**src/rtl/apb_slave_mem_if.sv**
```systemverilog
// apb_slave_mem_if: APB bus signals between a master and the apb_slave_mem slave
interface apb_slave_mem_if;
  logic [1:0] pselx;
  logic penable;
  logic pwrite;
  logic [31:0] paddr;
  logic [31:0] pwdata;
  logic pready;
  logic [31:0] prdata;
  logic pslverr;
  modport master (output pselx, penable, pwrite, paddr, pwdata, input pready, prdata, pslverr);
  modport slave (input pselx, penable, pwrite, paddr, pwdata, output pready, prdata, pslverr);
endinterface

```
**src/rtl/apb_slave_mem.sv**
```systemverilog
// apb_slave_mem: APB slave with a 16-word register file, configurable wait states and error response
module apb_slave_mem #(
  parameter logic [1:0] SLV_ID = 2'b01,
  parameter int WAIT_CYCLES = 2,
  parameter logic [31:0] ID_VALUE = 32'hA0B0_0001
) (
  input logic pclk,
  input logic prst,
  apb_slave_mem_if.slave bus
);
  typedef enum logic [1:0] {IDLE, WAIT, RESP} state_t;
  state_t state, next_state;
  logic [3:0] cnt, next_cnt, idx;
  logic [31:0] addr, wdata, cur_addr, cur_wdata;
  logic [31:0] mem [16];
  logic write, cur_write, sel, capture, enter_resp, err;
  assign sel = bus.pselx == SLV_ID && bus.penable;
  always_comb begin
    next_state = state;
    next_cnt = cnt;
    capture = 1'b0;
    case (state)
      IDLE: if (sel) begin
        capture = 1'b1;
        next_state = WAIT_CYCLES > 0 ? WAIT : RESP;
        next_cnt = WAIT_CYCLES > 0 ? 4'(WAIT_CYCLES - 1) : 4'd0;
      end
      WAIT: next_state = !sel ? IDLE : cnt == 4'd0 ? RESP : WAIT;
      default: next_state = IDLE;
    endcase
    if (state == WAIT && sel && cnt != 4'd0) next_cnt = cnt - 4'd1;
  end
  // With zero wait cycles the response is formed from the live bus on the capture edge
  assign cur_addr = state == IDLE ? bus.paddr : addr;
  assign cur_wdata = state == IDLE ? bus.pwdata : wdata;
  assign cur_write = state == IDLE ? bus.pwrite : write;
  assign idx = cur_addr[5:2];
  assign err = cur_addr[31:6] != '0 || cur_addr[1:0] != 2'b00 || (cur_write && idx == 4'hF);
  assign enter_resp = next_state == RESP && state != RESP;
  always_ff @(posedge pclk) begin
    if (!prst) begin
      state <= IDLE;
      cnt <= '0;
      addr <= '0;
      wdata <= '0;
      write <= 1'b0;
      bus.pready <= 1'b0;
      bus.pslverr <= 1'b0;
      bus.prdata <= '0;
      for (int i = 0; i < 16; i++) mem[i] <= '0;
    end else begin
      state <= next_state;
      cnt <= next_cnt;
      if (capture) begin
        addr <= bus.paddr;
        wdata <= bus.pwdata;
        write <= bus.pwrite;
      end
      bus.pready <= enter_resp;
      bus.pslverr <= enter_resp && err;
      if (enter_resp && cur_write && !err) mem[idx] <= cur_wdata;
      if (enter_resp && !cur_write) bus.prdata <= err ? '0 : idx == 4'hF ? ID_VALUE : mem[idx];
    end
  end
endmodule

```
**src/flat_wrapper.sv**
```systemverilog
// flat-port wrapper written by rule: the top's interface ports become plain ports
module apb_slave_mem_flat 
#(
  parameter logic [1:0] SLV_ID = 2'b01,
  parameter int WAIT_CYCLES = 2,
  parameter logic [31:0] ID_VALUE = 32'hA0B0_0001
)
  (pclk, prst, bus_pselx, bus_penable, bus_pwrite, bus_paddr, bus_pwdata, bus_pready, bus_prdata, bus_pslverr);
  apb_slave_mem_if bus_i ();
  input logic pclk;
  input logic prst;
  input wire logic [$bits(bus_i.pselx)-1:0] bus_pselx;
  input wire logic [$bits(bus_i.penable)-1:0] bus_penable;
  input wire logic [$bits(bus_i.pwrite)-1:0] bus_pwrite;
  input wire logic [$bits(bus_i.paddr)-1:0] bus_paddr;
  input wire logic [$bits(bus_i.pwdata)-1:0] bus_pwdata;
  output wire logic [$bits(bus_i.pready)-1:0] bus_pready;
  output wire logic [$bits(bus_i.prdata)-1:0] bus_prdata;
  output wire logic [$bits(bus_i.pslverr)-1:0] bus_pslverr;
  assign bus_i.pselx = bus_pselx;
  assign bus_i.penable = bus_penable;
  assign bus_i.pwrite = bus_pwrite;
  assign bus_i.paddr = bus_paddr;
  assign bus_i.pwdata = bus_pwdata;
  assign bus_pready = bus_i.pready;
  assign bus_prdata = bus_i.prdata;
  assign bus_pslverr = bus_i.pslverr;
  apb_slave_mem #(.SLV_ID(SLV_ID), .WAIT_CYCLES(WAIT_CYCLES), .ID_VALUE(ID_VALUE)) u_core (.pclk(pclk), .prst(prst), .bus(bus_i));
endmodule
```
**config.mk**
```make
export PLATFORM = asap7
export DESIGN_NAME = apb_slave_mem_flat
export DESIGN_NICKNAME = d
export VERILOG_FILES = /design/src/rtl/apb_slave_mem_if.sv /design/src/rtl/apb_slave_mem.sv /design/src/flat_wrapper.sv
export SDC_FILE = /design/constraint.sdc
export NUM_CORES = 1
export LEC_CHECK = 0
export BUFFER_PORTS_ARGS = -buffer_cell BUFx3_ASAP7_75t_R
export CORE_MARGIN = 1
export CORE_UTILIZATION = 60
export CORNER = TC
export CTS_BUF_LIST = BUFx8_ASAP7_75t_R
export DETAILED_ROUTE_END_ITERATION = 8
export PLACE_DENSITY_LB_ADDON = 0.15
export SYNTH_ARGS = -nofsm -noshare
export SYNTH_HDL_FRONTEND = slang
export SYNTH_SLANG_ARGS = --single-unit
```
**constraint.sdc**
```tcl
# times in ps, capacitances in fF
create_clock -name pclk -period 550 [get_ports pclk]
set_clock_uncertainty 15 [all_clocks]
set_input_delay 55 -clock pclk [delete_from_list [all_inputs] [get_ports pclk]]
set_output_delay 55 -clock pclk [all_outputs]
set_load 2 [all_outputs]
```
**asap7_excerpts/config.mk**
```make
# From asap7/config.mk (excerpt)
# The design's config.mk overrides what is set with ?=.
export DONT_USE_CELLS          = *x1p*_ASAP7* *xp*_ASAP7*
export DONT_USE_CELLS          += SDF* ICG*
export IO_PLACER_H             ?= M4
export IO_PLACER_V             ?= M5
export MIN_ROUTING_LAYER       ?= M2
export MIN_CLK_ROUTING_LAYER   ?= M4
export MAX_ROUTING_LAYER       ?= M7
```
**asap7_excerpts/tech.lef**
```lef
# From asap7/lef/asap7_tech_1x_201209.lef (excerpt)
LAYER M1
  TYPE ROUTING ;
  DIRECTION VERTICAL ;
  PITCH 0.036 ;
  WIDTH 0.018 ;
END M1
LAYER M2
  TYPE ROUTING ;
  DIRECTION HORIZONTAL ;
  WIDTH 0.018 ;
  PITCH 0.045 0.036 ;
END M2
LAYER M3
  TYPE ROUTING ;
  DIRECTION VERTICAL ;
  PITCH 0.036 ;
  WIDTH 0.018 ;
END M3
LAYER M4
  TYPE ROUTING ;
  DIRECTION HORIZONTAL ;
  PITCH 0.048 ;
  WIDTH 0.024 ;
END M4
LAYER M5
  TYPE ROUTING ;
  DIRECTION VERTICAL ;
  PITCH 0.048 ;
  WIDTH 0.024 ;
END M5
LAYER M6
  TYPE ROUTING ;
  DIRECTION HORIZONTAL ;
  PITCH 0.064 ;
  WIDTH 0.032 ;
END M6
LAYER M7
  TYPE ROUTING ;
  DIRECTION VERTICAL ;
  PITCH 0.064 ;
  WIDTH 0.032 ;
  TYPE ROUTING ;
  DIRECTION VERTICAL ;
END M7
# From asap7/lef/asap7sc7p5t_28_R_1x_220121a.lef (excerpt)
SITE asap7sc7p5t
  CLASS CORE ;
  SIZE 0.054 BY 0.270 ;
END asap7sc7p5t
```
**asap7_excerpts/setRC.tcl**
```tcl
# From asap7/setRC.tcl (excerpt)
# Resistance in kohm and capacitance in fF, per um of wire. Final timing uses extracted values instead.
set_layer_rc -layer M2 -resistance 4.62311E-02 -capacitance 1.84542E-01
set_layer_rc -layer M3 -resistance 3.63251E-02 -capacitance 1.53955E-01
set_layer_rc -layer M4 -resistance 2.03083E-02 -capacitance 1.89434E-01
set_layer_rc -layer M5 -resistance 1.93005E-02 -capacitance 1.71593E-01
set_layer_rc -layer M6 -resistance 1.18619E-02 -capacitance 1.76146E-01
set_layer_rc -layer M7 -resistance 1.25311E-02 -capacitance 1.47030E-01
set_wire_rc -signal -resistance 3.23151E-02 -capacitance 1.73323E-01
set_wire_rc -clock -resistance 5.13971E-02 -capacitance 1.44549E-01
```
**asap7_excerpts/cells.lib**
```liberty
/* An excerpt, not the whole library; the values are those that the flow read. It holds, for a
   selection of cell families, the type with the most instances after synthesis of the first run. It
   also covers part of the worst setup path after synthesis of the first run. Delay tables are given
   for some arcs of that path, cut to the rows and columns near its slews and loads. Units and
   nominal conditions, the same in each file, are given once. Everything else is left out. */
/* asap7/lib/NLDM/asap7sc7p5t_AO_RVT_TT_nldm_211120.lib.gz */
library (asap7sc7p5t_AO_RVT_TT_nldm_211120) {
  delay_model : table_lookup;
  capacitive_load_unit (1,ff);
  leakage_power_unit : "1pW";
  time_unit : "1ps";
  voltage_unit : "1V";
  input_threshold_pct_fall : 50;
  input_threshold_pct_rise : 50;
  nom_temperature : 25;
  nom_voltage : 0.7;
  output_threshold_pct_fall : 50;
  output_threshold_pct_rise : 50;
  slew_lower_threshold_pct_fall : 10;
  slew_lower_threshold_pct_rise : 10;
  slew_upper_threshold_pct_fall : 90;
  slew_upper_threshold_pct_rise : 90;
  operating_conditions (PVT_0P7V_25C) {
    process : 1;
    temperature : 25;
    voltage : 0.7;
  }
  lu_table_template (delay_template_7x7_x1) {
    variable_1 : input_net_transition;
    variable_2 : total_output_net_capacitance;
  }
  cell (AO21x1_ASAP7_75t_R) {
    area : 0.08748;
    leakage_power () {
      value : 121.333;
    }
    pin (Y) {
      direction : output;
      function : "(A1 * A2) + (B)";
    }
    pin (A1) {
      direction : input;
      capacitance : 0.556025;
    }
    pin (A2) {
      direction : input;
      capacitance : 0.57002;
    }
    pin (B) {
      direction : input;
      capacitance : 0.570737;
    }
  }
  cell (AO21x2_ASAP7_75t_R) {
    area : 0.10206;
    pin (Y) {
      direction : output;
      function : "(A1 * A2) + (B)";
      timing () {
        related_pin : "A2";
        timing_sense : positive_unate;
        timing_type : combinational;
        cell_rise (delay_template_7x7_x1) {
          index_1 ("20, 40, 80");
          index_2 ("1.44, 2.88");
          values ( \
            "24.8748, 28.5894", \
            "30.2295, 33.9394", \
            "37.2741, 41.0506" \
          );
        }
      }
    }
    pin (A1) {
      direction : input;
      capacitance : 0.556339;
    }
    pin (A2) {
      direction : input;
      capacitance : 0.5718;
    }
    pin (B) {
      direction : input;
      capacitance : 0.572446;
    }
  }
}
/* asap7/lib/NLDM/asap7sc7p5t_INVBUF_RVT_TT_nldm_220122.lib.gz */
library (asap7sc7p5t_INVBUF_RVT_TT_nldm_211120) {
  lu_table_template (delay_template_7x7_x1) {
    variable_1 : input_net_transition;
    variable_2 : total_output_net_capacitance;
  }
  cell (BUFx2_ASAP7_75t_R) {
    area : 0.0729;
    pin (Y) {
      direction : output;
      function : "A";
      timing () {
        related_pin : "A";
        timing_sense : positive_unate;
        timing_type : combinational;
        cell_rise (delay_template_7x7_x1) {
          index_1 ("5, 10, 20, 40");
          index_2 ("1.44, 2.88, 5.76");
          values ( \
            "17.1391, 20.4947, 26.5415", \
            "18.9382, 22.2233, 28.3809", \
            "22.2077, 25.515, 31.5351", \
            "27.6291, 31.04, 37.1229" \
          );
        }
      }
    }
    pin (A) {
      direction : input;
      capacitance : 0.534279;
    }
  }
}
/* asap7/lib/NLDM/asap7sc7p5t_SEQ_RVT_TT_nldm_220123.lib */
library (asap7sc7p5t_SEQ_RVT_TT_nldm_220123) {
  lu_table_template (delay_template_7x7) {
    variable_1 : input_net_transition;
    variable_2 : total_output_net_capacitance;
  }
  cell (DFFHQNx1_ASAP7_75t_R) {
    area : 0.2916;
    leakage_power () {
      value : 229.737;
    }
    pin (QN) {
      direction : output;
      function : "IQN";
      timing () {
        related_pin : "CLK";
        timing_sense : non_unate;
        timing_type : rising_edge;
        cell_fall (delay_template_7x7) {
          index_1 ("5, 10");
          index_2 ("2.88, 5.76, 11.52");
          values ( \
            "58.9449, 71.3712, 92.0028", \
            "60.6831, 73.1098, 93.7363" \
          );
        }
      }
    }
    pin (CLK) {
      direction : input;
      capacitance : 0.474736;
    }
    pin (D) {
      direction : input;
      capacitance : 0.558822;
    }
    ff (IQN,IQNN) {
      clocked_on : "CLK";
      next_state : "!D";
    }
  }
}
/* asap7/lib/NLDM/asap7sc7p5t_SIMPLE_RVT_TT_nldm_211120.lib.gz */
library (asap7sc7p5t_SIMPLE_RVT_TT_nldm_211120) {
  lu_table_template (delay_template_7x7_x1) {
    variable_1 : input_net_transition;
    variable_2 : total_output_net_capacitance;
  }
  cell (AND3x1_ASAP7_75t_R) {
    area : 0.08748;
    leakage_power () {
      value : 100.76;
    }
    pin (Y) {
      direction : output;
      function : "(A * B * C)";
      timing () {
        related_pin : "B";
        timing_sense : positive_unate;
        timing_type : combinational;
        cell_rise (delay_template_7x7_x1) {
          index_1 ("10, 20, 40");
          index_2 ("1.44, 2.88");
          values ( \
            "27.8392, 34.2918", \
            "30.0796, 36.5231", \
            "34.1009, 40.6426" \
          );
        }
      }
    }
    pin (A) {
      direction : input;
      capacitance : 0.589755;
    }
    pin (B) {
      direction : input;
      capacitance : 0.553015;
    }
    pin (C) {
      direction : input;
      capacitance : 0.55229;
    }
  }
  cell (NAND2x2_ASAP7_75t_R) {
    area : 0.1458;
    pin (Y) {
      direction : output;
      function : "(!A) + (!B)";
      timing () {
        related_pin : "A";
        timing_sense : negative_unate;
        timing_type : combinational;
        cell_rise (delay_template_7x7_x1) {
          index_1 ("20, 40, 80");
          index_2 ("1.44, 2.88, 5.76");
          values ( \
            "15.6461, 18.69, 24.5359", \
            "21.1904, 25.2834, 32.0861", \
            "28.903, 34.6813, 43.8463" \
          );
        }
      }
    }
    pin (A) {
      direction : input;
      capacitance : 1.92205;
    }
    pin (B) {
      direction : input;
      capacitance : 2.03952;
    }
  }
}
```
=== Yosys cells after proc, flatten, opt, wreduce, memory -nomap -nowiden ===
Memories as Yosys holds them, arrays and structs flattened.
Cells that the tools add are included.

* Reduce and logical (&&, ||, !) cells: 22
* Multiplexer cells: 21
* $add $sub $neg: 1
* Eq/ne operators: 5

{| class="wikitable"
|+ Operators with widths
! kind !! count
|-
| $mux W32 || 5
|-
| $reduce_or A32 Y1 || 1
|-
| $reduce_bool A26 Y1 || 1
|-
| $mux W4 || 4
|-
| $logic_and A1 B1 Y1 || 9
|-
| $mux W1 || 8
|-
| $mux W2 || 3
|-
| $reduce_bool A2 Y1 || 3
|-
| $eq A2 B1 Y1 const B || 2
|-
| $eq A4 B4 Y1 const B || 1
|-
| $logic_not A4 Y1 || 1
|-
| $pmux W2 S2 || 1
|-
| $reduce_bool A4 Y1 || 1
|-
| $sub A4 B1 Y4 const B || 1
|-
| $eq A2 B2 Y1 const B || 1
|-
| $logic_not A1 Y1 || 2
|-
| $logic_not A2 Y1 || 1
|-
| $logic_or A1 B1 Y1 || 2
|-
| $ne A2 B2 Y1 const B || 1
|-
| $reduce_and A2 Y1 || 1
|}

* Logic and storage cells: 58
* RAM bits: 512
* Bits of input ports: 70
* Output and inout port bits: 34
* Memories kept: 1
* Register bits after elaboration: 105

{| class="wikitable"
|+ Memories
! name !! words !! bits a word !! read ports !! clocked after memory_dff !! wr ports !! line !! RTL
|-
| u_core.mem || 16 || 32 || 1 || 0 || 16 || apb_slave_mem.sv:15 || <nowiki>logic [31:0] mem [16];</nowiki>
|}

=== Depth between registers and ports, before layout ===
Gate-level depths: netlist of the first run.

* Depth in word-level cells: 13
* Gate-level depth with buffers: 11
* Gate-level depth less buffers: 8

=== Worst setup path before layout of the first run ===
No wires, ideal clock.

* Path type: register to register
* Start point: register u_core.state[1]
* End point: memory u_core.mem[7][10]
* Stages on the path, launching flop included: 10
* Required time: 517.3 ps
* Setup slack: 151.3 ps
* Setup time: 17.7 ps
* Arrival: 366.0 ps
* Cells stage by stage: DFFHQNx1 > NAND2x2 > AND5x1 > AO22x1 > AND2x2 > AND4x1 > BUFx2 > AND3x1 > BUFx2 > AO21x2

{| class="wikitable"
|+ RTL lines
! what !! line !! RTL
|-
| start: declaration || apb_slave_mem.sv:12 || <nowiki>state_t state, next_state;</nowiki>
|-
| start signal: assignment || apb_slave_mem.sv:52 || <nowiki>state <= next_state;</nowiki>
|-
| end: declaration || apb_slave_mem.sv:15 ||
|}

=== Use of the excerpt's cells after synthesis of the first run ===
{| class="wikitable"
|+ Instances and area
! library cell !! count !! area of all instances (um^2)
|-
| AO21x1 || 628 || 54.937
|-
| AND3x1 || 605 || 52.925
|-
| DFFHQNx1 || 584 || 170.294
|-
| BUFx2 || 289 || 21.068
|-
| AO21x2 || 30 || 3.062
|-
| NAND2x2 || 2 || 0.292
|-
| other types (34) || 1,253 || 102.352
|-
| total || 3,391 || 404.930
|}

=== Cell delays on the worst setup path before layout of the first run ===
No wires, ideal clock.

* Path type: register to register
* Clock arrival at the launching flip-flop: 0.0 ps

{| class="wikitable"
|+ Arcs
! library cell !! arc !! edges !! input slew (ps) !! fanout !! load capacitance (fF) !! cell delay (ps)
|-
| DFFHQNx1 || CLK->QN || rise->fall || 0.0 || 6 || 5.79 || 69.7
|-
| NAND2x2 || A->Y || fall->rise || 53.3 || 4 || 2.20 || 26.2
|-
| AND5x1 || E->Y || rise->rise || 26.8 || 2 || 1.61 || 47.1
|-
| AO22x1 || A2->Y || rise->rise || 24.3 || 3 || 2.01 || 33.6
|-
| AND2x2 || B->Y || rise->rise || 23.5 || 4 || 2.64 || 28.0
|-
| AND4x1 || D->Y || rise->rise || 17.1 || 2 || 1.09 || 33.7
|-
| BUFx2 || A->Y || rise->rise || 18.1 || 10 || 5.67 || 30.8
|-
| AND3x1 || B->Y || rise->rise || 28.6 || 5 || 2.74 || 37.7
|-
| BUFx2 || A->Y || rise->rise || 29.9 || 10 || 5.72 || 34.2
|-
| AO21x2 || A2->Y || rise->rise || 29.0 || 1 || 0.56 || 25.0
|}

* Arrival: 366.0 ps
* Required time: 517.3 ps
* Setup slack: 151.3 ps

==> impl_metrics.ini, run 1 <==
[grt]
grtUsageTotal_pct = 16.28
grt_pass1_wl_um = 16200
grt_start_max_net_pins = 173
grt_pass1_vias = 28441
overflow = 0

[final_layout]
final_common_cell = AO21x1
n_antenna_cell = 0
utilization_pct = 65.13
design_area_um2 = 433.0
fin_nets = 3525
n_fill_cell = 3425
fin_cells = 3738
drive_gt1_share_pct = 21.03
area_growth_pct = 6.935
layout.cells.most_common_list = 628 x AO21x1, 605 x AND3x1, 584 x DFFHQNx1

[setup_path]
reg2regPathDepth = 8
crit_type = flip-flop to flip-flop
cp.arrival_ps = 584
r2r-end = u_core.mem[7][7]
startpoint_type = flip-flop
r2r-start = u_core.state[1]
cp.required_ps = 618
crit_path_end_kind = flip-flop
r2r_slack_ps = 34
critPathMaxFanout = 47
worstSetupStartpoint = u_core.state[1]

[power]
intPower_mw = 1.980
power_density_nw_per_um2 = 5985
seqPwrFrac_pct = 49.3
p_sw_uw = 611.2
p_leak_nw = 429.7
clkPwrFrac_pct = 40.7
finalPower_mw = 2.591
ir_drop_v = 0.002070
netSwitchingFraction_pct = 23.59
power_frac_comb_pct = 10.0

[yosys]
ys_types = 40
ys_seq_area_share_pct = 42.06
synth.area.top_cells = DFFHQNx1 42%, AO21x1 14%, AND3x1 13%, INVx1 5.7%, BUFx2 5.2%
synth_area_um2 = 404.9
syn-num-nets = 3461
async_reset_ff_share_pct = 0
syn_area_per_cell_um2 = 0.1194
ys_warn_count = 1
synth_top_area_share_pct = 42.06
synth_area_leader_cell = DFFHQNx1
ys_ff_latch = 584
syn_inst = 3391
ys.flop_type = DFFHQNx1

[routing]
dr.pass1.iters = 5
wl_per_cell_um = 2.952
wl_um = 11030
route.detailed.drc = 0
drtIter0Drc = 1140
via_per_inst = 8.722
route.vias.total = 32601
ant_nets = 0

[placed_design]
port_buffers = 103
dp_hpwl_um = 6280
dpl_cell_area_um2 = 405.2
place_ws_ps = 52.71
dpl.cell_count = 3490
place_congestion = 0.6013

[clocking]
cts_root_buffer = BUFx8
cts.sinks = 584
cts_tree = built
clk_latency_ps = 91
path_clk_slew_ps = 15
cts_made_buffers = 70
cts_resized = 0
htree_num_levels = 3
cts_buffer_depth = 3

[sta]
finalCriticalPeriod_ps = 515.9
finalSetupViolCount = 0
relSlewSlack_pct = -8.949
worst_pin_slew_ps = 348.6
finalSetupTns_ps = 0
max_freq_mhz = 1938
holdWs_ps = 10.19
rsz0062_at_grt = false
fin_crit_sh_pct = 93.81
finalWorstSetupSlack_ps = 34.05
slew_viol_final = 50
finalHoldViolations = 0

[die]
chipWidth_um = 27.98
row_count = 95
die_area_um2 = 782.8
design.core.area_um2 = 664.8
pin_count = 104
fp.dieH_um = 27.98
start_util_pct = 60.91

[min_path]
min-delay-start = prst
min_to = u_core.wdata[19]
hold_class = input pin to flip-flop
hold_depth = 2

[run_status]
outcome = complete, but fails checks
violations = max-slew violations

[flow_run]
drv_cap = 0
-- worst max path at each step --
stage / end / slack (ps) / cells after the start
2_1_floorplan: u_core.mem[7][10] / 151 / 9
3_3_place_gp: u_core.mem[7][10] / 60 / 8
3_5_place_dp: u_core.mem[7][7] / 53 / 8
4_1_cts: u_core.mem[7][7] / 46 / 8
5_1_grt: u_core.mem[7][14] / 26 / 8
6_report: u_core.mem[7][7] / 34 / 8
-- sequential cells by signal (all words and copies together) (netlist names) --
signal,flops
u_core.cnt,4
u_core.write,1
u_core.addr,32
u_core.bus.pslverr,1
u_core.wdata,32
u_core.mem,480
u_core.state,2
u_core.bus.prdata,32
-- what timing repair did --
action,in CTS,in global routing
hold buffers,130,0
setup buffers,0,0
endpoints found under the hold margin,65,0
setup endpoints to repair,0,0
-- layer usage --
metal  GRT usage [%]  routed length (um)  up-vias
M1                 -                   -    11700
M2             38.96                3640    17276
M3             32.58                5242     3278
M4             5.322                1911      327
M5             2.507                 225       20
M6                 0                  14        0
M7                 0                   0        -
-- power groups by stage --
| stage | clock network, mW | logic (mW) | registers [mW] |
|---|---|---|---|
| CTS | 1.05 | 0.250 | 1.28 |
| finish | 1.05 | 0.259 | 1.28 |
| detailed placement | 0 | 0.234 | 1.32 |
| global placement | 0 | 0.233 | 1.32 |
| floorplan | 0 | 0.199 | 1.32 |
| global route | 1.09 | 0.265 | 1.28 |
-- area by class of cell --
class	instances	area [um2]	share of cell area, %
tap	238	6.940	1.603
clock buffer	97	16.97	3.919
timing repair buffer	312	27.29	6.303
inverter	532	23.31	5.384
clock inverter	20	0.9040	0.2088
sequential	584	170.3	39.33
multi-input combinational	1955	187.3	43.25
-- synthesized netlist by cell type (30+ instances only) --
cell type	n
AO21x1	628
AND3x1	605
DFFHQNx1	584
INVx1	530
BUFx2	289
OR3x1	126
NAND2x1	118
OA211x2	100
OA21x2	75
AND2x2	50
AO33x2	38
AO21x2	30
-- kinds of logic after synthesis --
kind of cell	after synthesis	synth area share (%)
AOI/OAI and AO/OA	982	24.82
and+or+nand+nor	973	21.43
buffers and inverters	852	11.69
DFF	584	42.06
-- critical path, cell delays in order (launching register included) --
cell	delay, ps
DFFHQNx1	77
NAND2x2	37
BUFx6f	46
NOR2x1	27
AO21x1	35
OR5x1	75
OR4x2	114
AND3x1	41
AO21x2	25
Power figures use the tool's default switching activity.
==> run 2: changes to the inputs <==
MAX_ROUTING_LAYER = M5   (was default)
clock period = 663 ps   (was 550 ps; I/O delays follow)
==> run 2 against run 1 <==
Against the previous run: utilization down 1.3 points; sequential cell count unchanged; the flow still finishes with violations (max-slew violations); global-route usage up 4.7 points; non-clock buffer count down 80; largest cell class unchanged; count of clock-buffer cells in the layout down 14; clock power down 23%; total power down 20%; cell count down 2.2%.
==> impl_metrics.ini, run 2 (synthesis gave the netlist of run 1 again) <==
[run_status]
outcome = complete, but fails checks
violations = max-slew violations

[sta]
relSlewSlack_pct = -26.30
finalCriticalPeriod_ps = 593.2
finalSetupViolCount = 0
slew_viol_final = 72
max_freq_mhz = 1686
fin_crit_sh_pct = 89.48
worst_pin_slew_ps = 404.2
finalHoldViolations = 0
rsz0062_at_grt = false
finalSetupTns_ps = 0
finalWorstSetupSlack_ps = 69.76

[setup_path]
r2r-end = u_core.bus.prdata[30]
cp_common_cell = BUFx6f
crit_chain = NAND2x2 -> BUFx6f -> NAND2x1 -> BUFx6f -> AO21x1 -> AO33x2 -> AO222x2 -> OA31x2 -> OA21x2
cpPeakStageDelay_ps = 77
crit_slowest_cell = DFFHQNx1
cp.required_ps = 730
startpoint_type = flip-flop
path_delay_family = compound AO/OA/AOI/OAI gates
r2r-start = u_core.state[1]
critPathMaxFanout = 83
critical_path_buf_inv_count = 2
crit_type = flip-flop to flip-flop
reg2regPathDepth = 9
crit_path_end_kind = flip-flop
r2r_slack_ps = 70
cp.arrival_ps = 660

[clocking]
cts_made_buffers = 70
cts.sinks = 584
htree_num_levels = 3
cts_tree = built
cts_root_buffer = BUFx8
cts_buffer_depth = 3
cts_resized = 0
clk_latency_ps = 91
path_clk_slew_ps = 16

[routing]
route.detailed.drc = 0
route.vias.total = 32371
wl_per_cell_um = 3.009
drtIter0Drc = 1137
dr.pass1.iters = 5
wl_um = 11000
via_per_inst = 8.854
ant_nets = 0

[final_layout]
drive_gt1_share_pct = 18.93
n_fill_cell = 3479
largest_register_ffs = 480
fin_cells = 3656
final_common_cell = AO21x1
n_antenna_cell = 0
area_growth_pct = 4.803
top_register = u_core.mem
layout.cells.most_common_list = 628 x AO21x1, 605 x AND3x1, 584 x DFFHQNx1
multi_input_area_um2 = 187.3
fin_nets = 3445
regArea_um2 = 170.3

[placed_design]
place_congestion = 0.6622
dpl.cell_count = 3476
place_ws_ps = 114.3
dp_hpwl_um = 6312
port_buffers = 103

[grt]
m3_usage_pct = 32.26
grt_pass1_vias = 27746
grt_pass1_wl_um = 15980
top_usage_layer = M2
overflow = 0
gr-usage-m4_pct = 4.459
grt_start_max_net_pins = 161
grtUsageTotal_pct = 20.98
gr-usage-m2_pct = 39.42

[flow_run]
drv_cap = 0

[die]
fp.dieH_um = 27.98
die_area_um2 = 782.8
chipWidth_um = 27.98
design.core.area_um2 = 664.8
start_util_pct = 60.91
row_count = 95
pin_count = 104

[power]
power_density_nw_per_um2 = 4887
ir_drop_v = 0.001830
p_leak_nw = 418.2

[min_path]
hold_class = input pin to flip-flop
min_to = u_core.addr[23]
hold_depth = 3
min-delay-start = bus_paddr[23]
==> run 2: cell types whose count changed in the layout (fill, tap and decap cells not counted) <==
cell    previous run  this run
BUFx3            160       151
INVx4              0         1
BUFx24             1         0
BUFx6f            16        14
BUFx10             4         1
BUFx8             97        83
INVx3              1         5
INVx1            548       555
BUFx2            130        65
==> run 2: worst register-to-register path, stage by stage (launching register included) <==
cell and delay, ps:
DFFHQNx1 77, NAND2x2 50, BUFx6f 61, NAND2x1 70, BUFx6f 42, AO21x1 130, AO33x2 43, AO222x2 45
OA31x2 26, OA21x2 26
==> run 2: power by group <==
group,switching [mW],total [mW],internal (mW)
registers,0.00551,1.06,1.06
clock network,0.374,0.806,0.432
logic,0.122,0.206,0.0839
total,0.502,2.07,1.57
==> run 2: stage by stage <==
step                      area [um2]  power [mW]  util (%)  hold slack (ps)
after global routing           424.4       2.108     63.83            3.523
after detailed placement       403.5       1.288     60.70            49.07
final                          424.4       2.074     63.83            8.828
after CTS                      424.4       2.065     63.83            4.035
after floorplan                404.9       1.258         -            35.68
after global placement         403.5       1.287     60.70            48.05
==> run 2: repair_timing <==
action | in CTS | in global routing
hold buffers | 65 | 0
setup buffers | 0 | 0
hold endpoints to repair | 65 | 0
==> run 2: how the worst max path moves through the flow <==
| stage | to | slack, ps | start | cells past startpoint |
|---|---|---|---|---|
| 3_5_place_dp | u_core.mem[7][12] | 114 | u_core.state[1] | 8 |
| 6_report | u_core.bus.prdata[30] | 70 | u_core.state[1] | 9 |
| 5_1_grt | u_core.mem[7][12] | 79 | u_core.state[1] | 8 |
| 4_1_cts | u_core.mem[7][12] | 107 | u_core.state[1] | 8 |
| 3_3_place_gp | u_core.mem[7][15] | 118 | u_core.state[1] | 8 |
| 2_1_floorplan | u_core.mem[7][10] | 264 | u_core.state[1] | 9 |
==> run 2: layout make-up <==
type,instances,area share (%)
Clock buffer,83,3.422
Clock inverter,32,0.3745
Inverter,532,5.494
Multi-Input combinational cell,1955,44.13
Sequential cell,584,40.13
Tap cell,238,1.635
Timing Repair Buffer,232,4.813
==> run 2: layer usage <==
layer,wire (um),vias to the layer above
M1,-,11538
M2,3749,17227
M3,5164,3350
M4,1877,256
M5,210,0
M6,0,0
M7,0,-
==> run 3: changes to the inputs <==
CORE_UTILIZATION = 45   (was 60)
==> run 3 against run 2 <==
Against the previous run: critical path depth decreased by 2; critical path type unchanged; the run now ends clean; via count is 1.9% lower; largest power group unchanged; register-to-register slack gained 38 ps; routed wire length rose by 5.6%.
==> impl_metrics.ini, run 3 (synthesis gave the netlist of run 1 again) <==
[clocking]
clk_latency_ps = 92
cts_root_buffer = BUFx8
htree_num_levels = 3
cts_made_buffers = 72
cts_buffer_depth = 3
cts_resized = 0
path_clk_slew_ps = 16
cts_tree = built
cts.sinks = 584

[die]
fp.dieH_um = 32.00
start_util_pct = 45.49
die_area_um2 = 1024
row_count = 110
chipWidth_um = 32.00
pin_count = 104
design.core.area_um2 = 890.1

[setup_path]
startpoint_type = flip-flop
worstSetupStartpoint = u_core.state[1]
critPathMaxFanout = 22
crit_path_end_kind = flip-flop
cp.required_ps = 732
cpPeakStageDelay_ps = 104
r2r-start = u_core.state[1]
path_delay_family = compound AO/OA/AOI/OAI gates
crit_slowest_cell = AOI21x1
cp.arrival_ps = 624
cp_common_cell = AOI21x1
crit_type = flip-flop to flip-flop
critical_path_buf_inv_count = 1
crit_chain = NAND2x2 -> AOI21x1 -> AOI21x1 -> NAND2x1 -> BUFx6f -> AND3x1 -> AO21x1

[flow_run]
drv_cap = 0

[placed_design]
port_buffers = 103
dp_hpwl_um = 6661
place_congestion = 0.6568
place_ws_ps = 129.8
dpl.cell_count = 3513

[min_path]
hold_class = input pin to flip-flop
min-delay-start = bus_paddr[8]

[sta]
holdWs_ps = 7.511
rsz0062_at_grt = false
finalSetupTns_ps = 0
slew_viol_final = 0
relSlewSlack_pct = 26.56
finalWorstSetupSlack_ps = 108.2
max_freq_mhz = 1802
worst_pin_slew_ps = 235.0
fin_crit_sh_pct = 83.69
finalHoldViolations = 0
finalSetupViolCount = 0
finalCriticalPeriod_ps = 554.8

[routing]
wl_per_cell_um = 3.138
wl_um = 11620
route.detailed.drc = 0
via_per_inst = 8.580
ant_nets = 0
route.vias.total = 31771
dr.pass1.iters = 5
drtIter0Drc = 1079

[grt]
grt_start_max_net_pins = 178
gr-usage-m2_pct = 32.45
overflow = 0
m3_usage_pct = 25.76
grtUsageTotal_pct = 17.03
grt_pass1_wl_um = 16630
gr-usage-m4_pct = 3.650
grt_pass1_vias = 27460
top_usage_layer = M2

[final_layout]
layout.cells.most_common_list = 628 x AO21x1, 605 x AND3x1, 584 x DFFHQNx1
area_growth_pct = 5.732
fin_nets = 3447
largest_register_ffs = 480
top_register = u_core.mem
final_common_cell = AO21x1
n_antenna_cell = 0
fin_cells = 3703
drive_gt1_share_pct = 19.32

[power]
p_leak_nw = 421.9
finalPower_mw = 2.155
power_density_nw_per_um2 = 5033
ir_drop_v = 0.001783

[run_status]
outcome = finished, final reports clean
-- run 3: path summary, 6_finish.rpt --
check                            end  slack (ps)  cells after the start
setup / recovery  u_core.mem[14][21]         108                      7
hold / removal        u_core.addr[8]           8                      3
hold reg to reg        u_core.cnt[3]          50                      2
setup reg to reg  u_core.mem[14][21]         108                      7
-- run 3: report_power, final --
part           internal [mW]  switching [mW]  total (mW)
registers               1.06         0.00550        1.06
clock network          0.500           0.383       0.883
logic                 0.0843           0.126       0.210
total                   1.64           0.514        2.15
-- run 3: repair_timing --
action / in CTS / in global routing
hold endpoints to repair: 65 / 0
hold buffers: 65 / 0
setup buffers: 0 / 0
-- run 3: final cells by class --
type	instances	area, um2
clock buffers	97	16.97
well taps	276	8.048
fillers	4553	462.0
clock inverters	27	1.327
multi-input cells	1955	187.3
repair buffers	232	20.89
inverters	532	23.31
flip-flops and latches	584	170.3
-- run 3: layer usage --
layer | vias to the layer above | routed length (um)
M1 | 11549 | -
M2 | 17433 | 4558
M3 | 2573 | 5405
M4 | 216 | 1453
M5 | 0 | 204
M6 | 0 | 0
M7 | - | 0
-- run 3: worst min-delay path: stages --
cell and delay, ps:
BUFx2 15, BUFx3 16, OA211x2 30
-- run 3: metrics by stage --
step / area [um2] / utilization (%)
after floorplan: 404.9 / -
after global placement: 404.7 / 45.46
after detailed placement: 404.7 / 45.46
after CTS: 427.7 / 48.05
after global routing: 428.1 / 48.10
final: 428.1 / 48.10
